===== src/rtl/tvm_dma_copy_if.sv =====
// Command, RAM-control and RAM-stream signals of the copy engine.
// The master side is the copy engine; the slave side is the host and RAM that surround it.
interface tvm_dma_copy_if #(
    parameter int WIDTH = 8
);
    logic              cmd_valid;
    logic              cmd_ready;
    logic [31:0]       cmd_src_addr;
    logic [31:0]       cmd_dst_addr;
    logic [31:0]       cmd_size;
    logic              busy;
    logic              done;
    logic              ctrl_read_req;
    logic [31:0]       ctrl_read_addr;
    logic [31:0]       ctrl_read_size;
    logic              ctrl_write_req;
    logic [31:0]       ctrl_write_addr;
    logic [31:0]       ctrl_write_size;
    logic [WIDTH-1:0]  mem_read_data;
    logic              mem_read_valid;
    logic              mem_read_dequeue;
    logic [WIDTH-1:0]  mem_write_data;
    logic              mem_write_enable;
    logic              mem_write_full;

    modport master (
        input  cmd_valid, cmd_src_addr, cmd_dst_addr, cmd_size,
        input  mem_read_data, mem_read_valid, mem_write_full,
        output cmd_ready, busy, done,
        output ctrl_read_req, ctrl_read_addr, ctrl_read_size,
        output ctrl_write_req, ctrl_write_addr, ctrl_write_size,
        output mem_read_dequeue, mem_write_data, mem_write_enable
    );

    modport slave (
        output cmd_valid, cmd_src_addr, cmd_dst_addr, cmd_size,
        output mem_read_data, mem_read_valid, mem_write_full,
        input  cmd_ready, busy, done,
        input  ctrl_read_req, ctrl_read_addr, ctrl_read_size,
        input  ctrl_write_req, ctrl_write_addr, ctrl_write_size,
        input  mem_read_dequeue, mem_write_data, mem_write_enable
    );
endinterface


===== src/rtl/tvm_dma_copy.sv =====
// Single-command copy engine: issues one read and one write request to the RAM,
// then streams read words back into the write port through a small FIFO.
module tvm_dma_copy #(
    parameter int WIDTH      = 8,
    parameter int FIFO_DEPTH = 4
) (
    input  logic             clk,
    input  logic             rst,
    tvm_dma_copy_if.master   bus
);
    localparam int AW = $clog2(FIFO_DEPTH);

    typedef enum logic [1:0] {IDLE, ISSUE, XFER, DONE} state_t;

    state_t           state_reg, state_next;
    logic [31:0]      rd_left_reg, wr_left_reg;
    logic [31:0]      rd_addr_reg, wr_addr_reg, size_reg;
    logic [WIDTH-1:0] fifo_mem [FIFO_DEPTH];
    logic [AW-1:0]    wr_ptr_reg, rd_ptr_reg;
    logic [AW:0]      count_reg;

    logic fifo_full, fifo_empty;
    logic accept, push, pop;
    logic cmd_ready, busy, done, issue;

    assign fifo_full  = (count_reg == (AW+1)'(FIFO_DEPTH));
    assign fifo_empty = (count_reg == '0);

    always_comb begin
        state_next = state_reg;
        cmd_ready  = 1'b0;
        busy       = 1'b1;
        done       = 1'b0;
        issue      = 1'b0;
        accept     = 1'b0;
        push       = 1'b0;
        pop        = 1'b0;
        case (state_reg)
            IDLE: begin
                busy      = 1'b0;
                cmd_ready = 1'b1;
                if (bus.cmd_valid) begin
                    accept     = 1'b1;
                    state_next = (bus.cmd_size == 32'd0) ? DONE : ISSUE;
                end
            end
            ISSUE: begin
                issue      = 1'b1;
                state_next = XFER;
            end
            XFER: begin
                // Push is judged on this cycle's occupancy, before the pop lands.
                push = bus.mem_read_valid && !fifo_full && (rd_left_reg != 32'd0);
                pop  = !fifo_empty && !bus.mem_write_full && (wr_left_reg != 32'd0);
                if (pop && wr_left_reg == 32'd1)
                    state_next = DONE;
            end
            DONE: begin
                done       = 1'b1;
                state_next = IDLE;
            end
            default: state_next = IDLE;
        endcase
    end

    always_ff @(posedge clk) begin
        if (rst) begin
            state_reg   <= IDLE;
            rd_left_reg <= '0;
            wr_left_reg <= '0;
            rd_addr_reg <= '0;
            wr_addr_reg <= '0;
            size_reg    <= '0;
            wr_ptr_reg  <= '0;
            rd_ptr_reg  <= '0;
            count_reg   <= '0;
        end else begin
            state_reg <= state_next;
            if (accept) begin
                rd_left_reg <= bus.cmd_size;
                wr_left_reg <= bus.cmd_size;
                // A zero-size copy never issues, so the request outputs keep their old values.
                if (bus.cmd_size != 32'd0) begin
                    rd_addr_reg <= bus.cmd_src_addr;
                    wr_addr_reg <= bus.cmd_dst_addr;
                    size_reg    <= bus.cmd_size;
                end
            end
            if (push) begin
                wr_ptr_reg  <= wr_ptr_reg + 1'b1;
                rd_left_reg <= rd_left_reg - 32'd1;
            end
            if (pop) begin
                rd_ptr_reg  <= rd_ptr_reg + 1'b1;
                wr_left_reg <= wr_left_reg - 32'd1;
            end
            if (push && !pop)
                count_reg <= count_reg + 1'b1;
            else if (pop && !push)
                count_reg <= count_reg - 1'b1;
        end
    end

    always_ff @(posedge clk) begin
        if (push)
            fifo_mem[wr_ptr_reg] <= bus.mem_read_data;
    end

    assign bus.cmd_ready        = cmd_ready;
    assign bus.busy             = busy;
    assign bus.done             = done;
    assign bus.ctrl_read_req    = issue;
    assign bus.ctrl_write_req   = issue;
    assign bus.ctrl_read_addr   = rd_addr_reg;
    assign bus.ctrl_write_addr  = wr_addr_reg;
    assign bus.ctrl_read_size   = size_reg;
    assign bus.ctrl_write_size  = size_reg;
    assign bus.mem_read_dequeue = push;
    assign bus.mem_write_enable = pop;
    // Masked while empty so stale storage never shows on the write port.
    assign bus.mem_write_data   = fifo_empty ? '0 : fifo_mem[rd_ptr_reg];
endmodule


===== src/flat_wrapper.sv =====
// flat-port wrapper written by rule: the top's interface ports become plain ports
module tvm_dma_copy_flat 
#(
    parameter int WIDTH      = 8,
    parameter int FIFO_DEPTH = 4
)
  (clk, rst, bus_cmd_valid, bus_cmd_src_addr, bus_cmd_dst_addr, bus_cmd_size, bus_mem_read_data, bus_mem_read_valid, bus_mem_write_full, bus_cmd_ready, bus_busy, bus_done, bus_ctrl_read_req, bus_ctrl_read_addr, bus_ctrl_read_size, bus_ctrl_write_req, bus_ctrl_write_addr, bus_ctrl_write_size, bus_mem_read_dequeue, bus_mem_write_data, bus_mem_write_enable);
  tvm_dma_copy_if #(.WIDTH(WIDTH)) bus_i ();
  input  logic clk;
  input  logic rst;
  input wire logic [$bits(bus_i.cmd_valid)-1:0] bus_cmd_valid;
  input wire logic [$bits(bus_i.cmd_src_addr)-1:0] bus_cmd_src_addr;
  input wire logic [$bits(bus_i.cmd_dst_addr)-1:0] bus_cmd_dst_addr;
  input wire logic [$bits(bus_i.cmd_size)-1:0] bus_cmd_size;
  input wire logic [$bits(bus_i.mem_read_data)-1:0] bus_mem_read_data;
  input wire logic [$bits(bus_i.mem_read_valid)-1:0] bus_mem_read_valid;
  input wire logic [$bits(bus_i.mem_write_full)-1:0] bus_mem_write_full;
  output wire logic [$bits(bus_i.cmd_ready)-1:0] bus_cmd_ready;
  output wire logic [$bits(bus_i.busy)-1:0] bus_busy;
  output wire logic [$bits(bus_i.done)-1:0] bus_done;
  output wire logic [$bits(bus_i.ctrl_read_req)-1:0] bus_ctrl_read_req;
  output wire logic [$bits(bus_i.ctrl_read_addr)-1:0] bus_ctrl_read_addr;
  output wire logic [$bits(bus_i.ctrl_read_size)-1:0] bus_ctrl_read_size;
  output wire logic [$bits(bus_i.ctrl_write_req)-1:0] bus_ctrl_write_req;
  output wire logic [$bits(bus_i.ctrl_write_addr)-1:0] bus_ctrl_write_addr;
  output wire logic [$bits(bus_i.ctrl_write_size)-1:0] bus_ctrl_write_size;
  output wire logic [$bits(bus_i.mem_read_dequeue)-1:0] bus_mem_read_dequeue;
  output wire logic [$bits(bus_i.mem_write_data)-1:0] bus_mem_write_data;
  output wire logic [$bits(bus_i.mem_write_enable)-1:0] bus_mem_write_enable;
  assign bus_i.cmd_valid = bus_cmd_valid;
  assign bus_i.cmd_src_addr = bus_cmd_src_addr;
  assign bus_i.cmd_dst_addr = bus_cmd_dst_addr;
  assign bus_i.cmd_size = bus_cmd_size;
  assign bus_i.mem_read_data = bus_mem_read_data;
  assign bus_i.mem_read_valid = bus_mem_read_valid;
  assign bus_i.mem_write_full = bus_mem_write_full;
  assign bus_cmd_ready = bus_i.cmd_ready;
  assign bus_busy = bus_i.busy;
  assign bus_done = bus_i.done;
  assign bus_ctrl_read_req = bus_i.ctrl_read_req;
  assign bus_ctrl_read_addr = bus_i.ctrl_read_addr;
  assign bus_ctrl_read_size = bus_i.ctrl_read_size;
  assign bus_ctrl_write_req = bus_i.ctrl_write_req;
  assign bus_ctrl_write_addr = bus_i.ctrl_write_addr;
  assign bus_ctrl_write_size = bus_i.ctrl_write_size;
  assign bus_mem_read_dequeue = bus_i.mem_read_dequeue;
  assign bus_mem_write_data = bus_i.mem_write_data;
  assign bus_mem_write_enable = bus_i.mem_write_enable;
  tvm_dma_copy #(.WIDTH(WIDTH), .FIFO_DEPTH(FIFO_DEPTH)) u_core (.clk(clk), .rst(rst), .bus(bus_i));
endmodule

===== config.mk =====
export PLATFORM = ihp-sg13g2
export DESIGN_NAME = tvm_dma_copy_flat
export DESIGN_NICKNAME = d
export VERILOG_FILES = /design/src/rtl/tvm_dma_copy_if.sv /design/src/rtl/tvm_dma_copy.sv /design/src/flat_wrapper.sv
export SDC_FILE = /design/constraint.sdc
export NUM_CORES = 1
export LEC_CHECK = 0
export BUFFER_PORTS_ARGS = -buffer_cell sg13g2_buf_4
export CAP_MARGIN = 20
export CORE_MARGIN = 25
export CORE_UTILIZATION = 49
export DETAILED_ROUTE_END_ITERATION = 7
export GPL_TIMING_DRIVEN = 0
export PLACE_DENSITY_LB_ADDON = 0.08
export REMOVE_ABC_BUFFERS = 1
export SYNTH_ARGS = -nofsm -noshare
export SYNTH_HDL_FRONTEND = slang
export SYNTH_SLANG_ARGS = --single-unit
export TNS_END_PERCENT = 100

===== constraint.sdc =====
create_clock -name clk -period 1.8 [get_ports clk]
set_input_delay 0.54 -clock clk [delete_from_list [all_inputs] [get_ports clk]]
set_output_delay 0.54 -clock clk [all_outputs]
set_load 0.05 [all_outputs]

* After elaboration in Yosys (flattened, before gate mapping)
Memory sizes are Yosys's and may differ from the RTL's. A register that Yosys moved wholly into a read port is not among the register bits. Index checks and enable logic that the tools add are counted.
Word-level totals: register bits 169, bits in latches 0, memory bits (writable) 32, bits in read-only memories 0, bits of input ports 109, output and inout port bits 143, word-level logic and storage cells 68, memories kept 1
Cells by class: $add $sub $neg 6, multiply operators 0, div/mod/pow operators 0, magnitude comparators 0, equality and inequality tests 7, shifts and indexed selects 0, mux-type cells 22, bitwise gates (word level) 0, reduce and logical (&&, ||, !) cells 23
Memory list:
- u_core.fifo_mem | depth 4, bits a word 8, read ports 1, clocked after memory_dff 1, wr ports 1, RTL line tvm_dma_copy.sv:18 | logic [WIDTH-1:0] fifo_mem [FIFO_DEPTH];
Operators by type and width (count):
- two-way mux 32 bit | 3
- nonzero test 32 bit | 3
- subtractor 32 x 1 -> 32 bit (second input constant) | 2
- == test 32 x 1 -> 1 bit (second input constant) | 1
- zero test 32 bit | 1
- two-way mux 1 bit | 10
- two-way mux 2 bit | 5
- two-way mux 8 bit | 1
- one-hot mux 2 bit (4 select lines) | 1
- logical AND 1 bit | 7
- two-way mux 3 bit | 2
- nonzero test 2 bit | 3
- zero test 1 bit | 5
- adder 2 x 1 -> 2 bit (second input constant) | 2
- == test 2 bit (second input constant) | 2
- AND reduction 2 bit | 2
- adder 3 x 1 -> 3 bit (second input constant) | 1
- == test 3 bit (second input constant) | 1
- zero test 3 bit | 1
- subtractor 3 x 1 -> 3 bit (second input constant) | 1
- == test 2 x 1 -> 1 bit (second input constant) | 1
- zero test 2 bit | 1
- inequality test 2 x 1 -> 1 bit (second input constant) | 1
- inequality test 2 bit (second input constant) | 1

* Longest topological paths before layout
Gate-level depths: netlist of the first run.
depth after elaboration 9, gate-level depth with buffers 11, mapped depth without buffers 7

* Worst setup path after synthesis of the first run
Ideal clock, no wire load.
path kind input -> output, from input bus_mem_read_valid, to output bus_mem_read_dequeue, data arrival time 1212 ps, data required time 1260 ps, path slack 48 ps, cell stages on the path 5, buffers on the path 1, path through nand3b_1 -> a21oi_1 -> nand2_1 -> inv_4 -> buf_2
On the way: longest elaborated chain between the ends 3
RTL lines:
- start, declared | RTL line flat_wrapper.sv:16 | input wire logic [$bits(bus_i.mem_read_valid)-1:0] bus_mem_read_valid;
- logical AND 1 bit (2 in series) | RTL line tvm_dma_copy.sv:53 | push = bus.mem_read_valid && !fifo_full && (rd_left_reg != 32'd0);
- two-way mux 1 bit | RTL line tvm_dma_copy.sv:38 | case (state_reg)
- end, declared | RTL line flat_wrapper.sv:27 | output wire logic [$bits(bus_i.mem_read_dequeue)-1:0] bus_mem_read_dequeue;
Every way passes these cells.

* Final worst setup path of the first run
from register u_core.rd_left_reg[29], to output bus_mem_read_dequeue
On the way: longest elaborated chain between the ends 3
RTL lines:
- start, declared | RTL line tvm_dma_copy.sv:16 | logic [31:0] rd_left_reg, wr_left_reg;
- start signal, assigned | RTL line tvm_dma_copy.sv:80 | rd_left_reg <= bus.cmd_size;
- start signal, assigned | RTL line tvm_dma_copy.sv:91 | rd_left_reg <= rd_left_reg - 32'd1;
- nonzero test 32 bit | RTL line tvm_dma_copy.sv:53
- logical AND 1 bit | RTL line tvm_dma_copy.sv:53
- two-way mux 1 bit | RTL line tvm_dma_copy.sv:38
Every way passes these cells.

==> summary.txt, run 1 <==
Status
  – Outcome: complete, but fails checks
  – Failing checks: setup timing

Clocking
  – H-tree levels: 2
  – Max clock buf depth: 3
  – Root Buffer: buf_8
  – Sink Count: 203
  – Hold buffers post-CTS: 0
  – Clock latency on the worst-skew pair: 0.30 ns
  – TritonCTS clock tree: done
  – Clk slew on worst S/H paths: 0.03 ns
  – CTS Buf Count: 31

Cells and area
  – Layout cell share with drive strength beyond 1: 24.1%
  – Final Core Density: 70.8%
  – ANT cells: 0
  – Fill count: 1721
  – Footprint of the multi-input gates: 7510 sq um
  – Design area: 25700 sq um
  – Final layout net count: 1723
  – Area growth, synth to finish: 41.1%
  – Sequential Area: 9970 sq um

Floorplanning
  – Die Height: 243 microns
  – Core Footprint: 36400 sq um
  – Starting Density: 50.2%
  – IO Pins: 252
  – Die area: 59100 sq um
  – Tap Count: 0
  – Num rows: 50
  – Die X: 243 microns

Synth
  – Ys flop type: dfrbpq_1
  – Synth top cells by count: dfrbpq_1, nand2_1, a21oi_1
  – Synthesized cell area: 18300 sq um
  – Mapped Avg Cell Area: 17.0 sq um
  – Warnings from Yosys: 1
  – Top-count cell post-synth: dfrbpq_1
  – Post-synth top area share: 54.5%
  – Post-synthesis cell type count: 36
  – Seq/Total Area, Yosys: 54.5%
  – Post-synth top area cell: dfrbpq_1
  – Synth Register Bits: 203
  – Synth area leaders: dfrbpq_1, a21oi_1, nand2_1, buf_1, mux2_1
  – Cell count after synthesis: 1071

Timing
  – Tmin final: 2.03 ns
  – Final period utilization: 113%
  – Final Max Tran Viols: 0
  – Worst clock skew: 0.00863 ns
  – Final WS setup: -0.234 ns
  – Worst rel slew slack: 89.5%
  – RSZ-0062 raised after global routing: true
  – Fmax: 492 MHz
  – Final setup fails: 2
  – Max-fanout violation count: 0
  – Worst-Margin Slew: 0.264 ns
  – Endpoints failing hold: 0
  – Setup tns final: -0.302 ns

Detailed routing
  – DRT Pass-1 Iters: 5
  – Vias after detailed routing: 9161
  – Residual DRC count: 0
  – 1st-iter DRT viols: 544
  – WL/cell: 29.3 microns
  – Vias per inst: 5.67
  – Final WL: 47.3 mm
  – Post-route ant nets: 0

Power
  – Max IR drop VDD: 17.2 mV
  – P_leak: 849 nW
  – Pwr Total: 12.4 mW
  – Pwr Density: 482 nW/um^2

Global routing
  – Largest net degree at the start of global routing: 9
  – First-pass GRT wire length: 71.6 mm
  – Initial antenna violation count: 0
  – Vias in the first global route: 9901
  – Gr usage total: 10.5%
  – Total global routing overflow: 0

Worst hold path
  – Hold Path Class: reg2reg

Setup path
  – Crit start category: register
  – WS Path Type: reg2out
  – Crit-path max FO: 5
  – CP Capture Type: output pin
  – CP arrival: 1.49 ns
  – CP required: 1.26 ns

Placed design
  – DP Wirelength: 36.7 mm
  – RD Place Congestion: 0.581
  – Port Buffers: 251
  – DP Area: 23200 sq um

Flow run
  – MaxCap Viol Count: 0
==> final timing paths <==
| kind | from | endpoint | slack, ns | cells past startpoint |
|---|---|---|---|---|
| hold reg to reg | u_core.bus.ctrl_write_addr[25] | u_core.bus.ctrl_write_addr[25] | 0.30 | 2 |
| hold / removal | u_core.bus.ctrl_write_addr[25] | u_core.bus.ctrl_write_addr[25] | 0.30 | 2 |
| setup reg to reg | u_core.state_reg[1] | u_core.rd_left_reg[28] | 0.08 | 7 |
| setup / recovery | u_core.rd_left_reg[29] | bus_mem_read_dequeue | -0.23 | 9 |
==> layer usage <==
metal | share of wire, % | GRT usage, % | wire (microns)
Metal5 | 0.017 | 0 | 8
Metal4 | 2.4 | 0.259 | 1120
Metal3 | 46 | 17.4 | 21700
Metal2 | 52 | 25.1 | 24500
==> stage by stage <==
stage,cells,hold slack (ns),setup slack [ns]
after floorplan,1157,0.269,-1.89
after global placement,1408,0.288,-3.88
after detailed placement,1508,0.294,-0.745
after CTS,1606,0.302,-0.226
after global routing,1615,0.313,-0.337
final,1615,0.299,-0.234
==> worst max-delay path, stage by stage, from the launching register on <==
cell	delay (ns)
dfrbpq_2	0.18
or3_1	0.18
nor4_2	0.21
nand4_1	0.17
buf_4	0.13
nand2_2	0.05
inv_4	0.04
buf_16	0.07
buf_16	0.07
buf_16	0.08
==> power breakdown <==
group	total, mW	internal, mW	switching [mW]
sequential	6.69	6.54	0.152
clock	3.88	2.53	1.35
combinational	1.85	0.787	1.06
==> logic make-up (layout without fill, tap and decap cells) <==
family	Yosys count	count (layout)	share of synthesized area, %
flops	203	203	54.5
xor+xnor	4	4	0.318
compound gates	247	247	13.3
other cells	1	203	0.0398
buf+inv	130	472	5.34
simple gates	438	438	20.8
mux	48	48	5.65
==> placed cells by master (no fill, tap or decap), types with 4 or more instances in the layout <==
master,instances
a21o_1,9
a21oi_1,150
and3_1,4
dfrbpq_2,14
inv_1,13
and2_1,27
buf_8,13
nor3_1,26
mux2_1,40
nand3b_1,7
tiehi,203
buf_4,263
nand4_1,16
buf_1,125
nand3_1,40
a221oi_1,7
dfrbpq_1,189
nor2_1,61
buf_2,25
nand2b_1,5
nor3_2,12
mux4_1,8
nor2b_1,17
a22oi_1,61
nor4_1,9
or3_1,8
nor4_2,14
o21ai_1,18
buf_16,32
nand2_1,174
==> final cells by class <==
class,count,area share [%]
Multi-Input combinational cell,737,29.2
Inverter,14,0.317
Timing Repair Buffer,424,20.5
Clock buffer,34,5.57
Sequential cell,203,38.7
Tie cell,203,5.72
==> repair_timing <==
| action | 4_1_cts | 5_1_grt |
|---|---|---|
| setup endpoints to repair | 178 | 130 |
| resized for setup | 81 | 32 |
| endpoints found under the hold margin | 0 | 0 |
| pin swaps | 32 | 24 |
| setup buffers | 82 | 30 |
(Power assumes the default switching activity.)
==> inputs of run 2 (changes only) <==
CORE_UTILIZATION = 59   (was 49)
clock period = 2.4 ns   (was 1.8 ns; I/O delays follow)
==> summary.txt, run 2 (synthesis results as in run 1) <==
Detailed routing
  – Post-route ant nets: 0
  – Metal3 WL post-DR: 20.3 mm
  – DR WL Metal4: 1.43 mm
  – Metal2 Wirelength: 23.9 mm
  – WL/cell: 29.3 microns
  – Vias after detailed routing: 9137
  – 1st-iter DRT viols: 588
  – Final WL: 45.7 mm
  – Residual DRC count: 0
  – DRT Pass-1 Iters: 5
  – Vias per inst: 5.87

Timing
  – Max-fanout violation count: 0
  – Worst rel slew slack: 68.1%
  – Tmin final: 2.26 ns
  – Fmax: 442 MHz
  – Final period utilization: 94.4%
  – Final Max Tran Viols: 0
  – Worst clock skew: 0.00671 ns
  – RSZ-0062 raised after global routing: false
  – Endpoints failing hold: 0
  – Final setup fails: 0
  – Worst-Margin Slew: 0.801 ns
  – Final WS setup: 0.135 ns
  – Setup tns final: 0 ns

Global routing
  – Vias in the first global route: 9548
  – Metal4 Use GR: 0.205%
  – Total global routing overflow: 0
  – Gr usage total: 11.6%
  – Metal3 usage: 18.2%
  – Metal2 Track Usage GR: 29.2%
  – First-pass GRT wire length: 69.1 mm
  – Initial antenna violation count: 0
  – GRT Max-Usage Layer: Metal2
  – Largest net degree at the start of global routing: 9

Cells and area
  – Area growth, synth to finish: 36.0%
  – Layout cell share with drive strength beyond 1: 20.1%
  – Final layout net count: 1665
  – Highest-count cells in the layout ignoring fill and taps: buf_4, tiehi, dfrbpq_1
  – ANT cells: 0
  – Most common cell after layout, fill and taps aside: buf_4
  – Design area: 24800 sq um
  – Fill count: 1197

Placed design
  – Place WS: -0.382 ns
  – Port Buffers: 251
  – RD Place Congestion: 0.584
  – DP Area: 23200 sq um
  – DP Wirelength: 36.3 mm

Power
  – P_leak: 537 nW
  – Max IR drop VDD: 9.35 mV
  – NetSw: 1.85 mW
  – Power share of the clock group: 31.4%
  – Sw Ratio: 20.2%
  – Flop pwr share: 54.7%
  – Internal power: 7.31 mW
  – Pwr Density: 369 nW/um^2
  – Combinational power share: 13.9%

Clocking
  – Sink Count: 203
  – TritonCTS clock tree: done
  – CTS Buf Count: 31
  – Max clock buf depth: 3
  – Clock latency on the worst-skew pair: 0.30 ns
  – H-tree levels: 2
  – Root Buffer: buf_8
  – Clk slew on worst S/H paths: 0.03 ns

Setup path
  – Cell family contributing the most delay on the critical path: buffers and inverters
  – CP Launch Point: bus_mem_read_valid
  – Crit-path max FO: 7
  – WP buf/inv: 5
  – CP dominant cell by count: buf_4
  – Crit-path cells: buf_4 -> nand3b_1 -> a21oi_1 -> buf_4 -> nand2_2 -> inv_4 -> buf_8 -> buf_4
  – CP required: 1.68 ns
  – WS Path Type: in2out
  – CP arrival: 1.54 ns
  – CP peak stage delay: 0.15 ns
  – Worst r2r src: u_core.state_reg[1]
  – CP Capture Type: output pin
  – Slowest cell on crit path: buf_4
  – Crit start category: primary input

Flow run
  – MaxCap Viol Count: 0

Floorplanning
  – Die Height: 226 microns
  – Starting Density: 59.9%
  – Die X: 226 microns
  – Core Footprint: 30500 sq um
  – Num rows: 46
  – Tap Count: 0
  – Die area: 51000 sq um
  – IO Pins: 252

Worst hold path
  – Hold Path Class: reg2reg
  – Hold path start: u_core.bus.ctrl_write_addr[6]

Status
  – Outcome: complete, no violations
## run 2: worst paths after layout
check                                         to  slack (ns)  cells after the start
setup / recovery            bus_mem_read_dequeue        0.14                      8
hold / removal     u_core.bus.ctrl_write_addr[6]        0.30                      2
setup reg to reg  u_core.bus.ctrl_write_addr[19]        0.37                     11
hold reg to reg    u_core.bus.ctrl_write_addr[6]        0.30                      2
## run 2: worst min-delay path: cells and delay by family (launching register included)
kind	cells	cell delay, ns
compound gates	1	0.05
flops	1	0.17
simple gates	1	0.04
## run 2: per-layer routing
metal | up-vias | share of wire [%]
Metal3 | 259 | 45
Metal4 | 2 | 3.1
Metal1 | 4676 | -
Metal2 | 4200 | 52
Metal5 | - | 0
## run 2: cell type report
type	count	area [sq um]	area share [%]
inverters	14	81.6	0.329
flip-flops and latches	203	9950	40.1
tie cells	203	1470	5.94
multi-input cells	737	7370	29.7
clock buffers	34	1430	5.77
repair buffers	366	4510	18.2
## run 2: repair_timing
item,in CTS,in global routing
hold buffers,0,0
resized for setup,14,5
setup buffers,8,8
setup endpoints to repair,11,16
pin swaps,7,7
endpoints found under the hold margin,0,0
## run 2: metrics by stage
| stage | hold WS [ns] | cells | power, mW | utilization, % |
|---|---|---|---|---|
| after floorplan | 0.269 | 1157 | 5.74 | - |
| after global placement | 0.288 | 1408 | 6.22 | 73.8 |
| after detailed placement | 0.294 | 1509 | 6.28 | 76.2 |
| after CTS | 0.301 | 1551 | 9.16 | 81.2 |
| after global routing | 0.315 | 1557 | 9.41 | 81.5 |
| final | 0.298 | 1557 | 9.16 | 81.5 |
## run 2: power groups by stage
stage	clock [mW]	sequential (mW)	combinational (mW)
floorplan	0	5.23	0.514
global placement	0	5.03	1.19
detailed placement	0	5.05	1.23
CTS	2.89	5.01	1.26
global route	3.01	5.03	1.37
finish	2.88	5.01	1.27
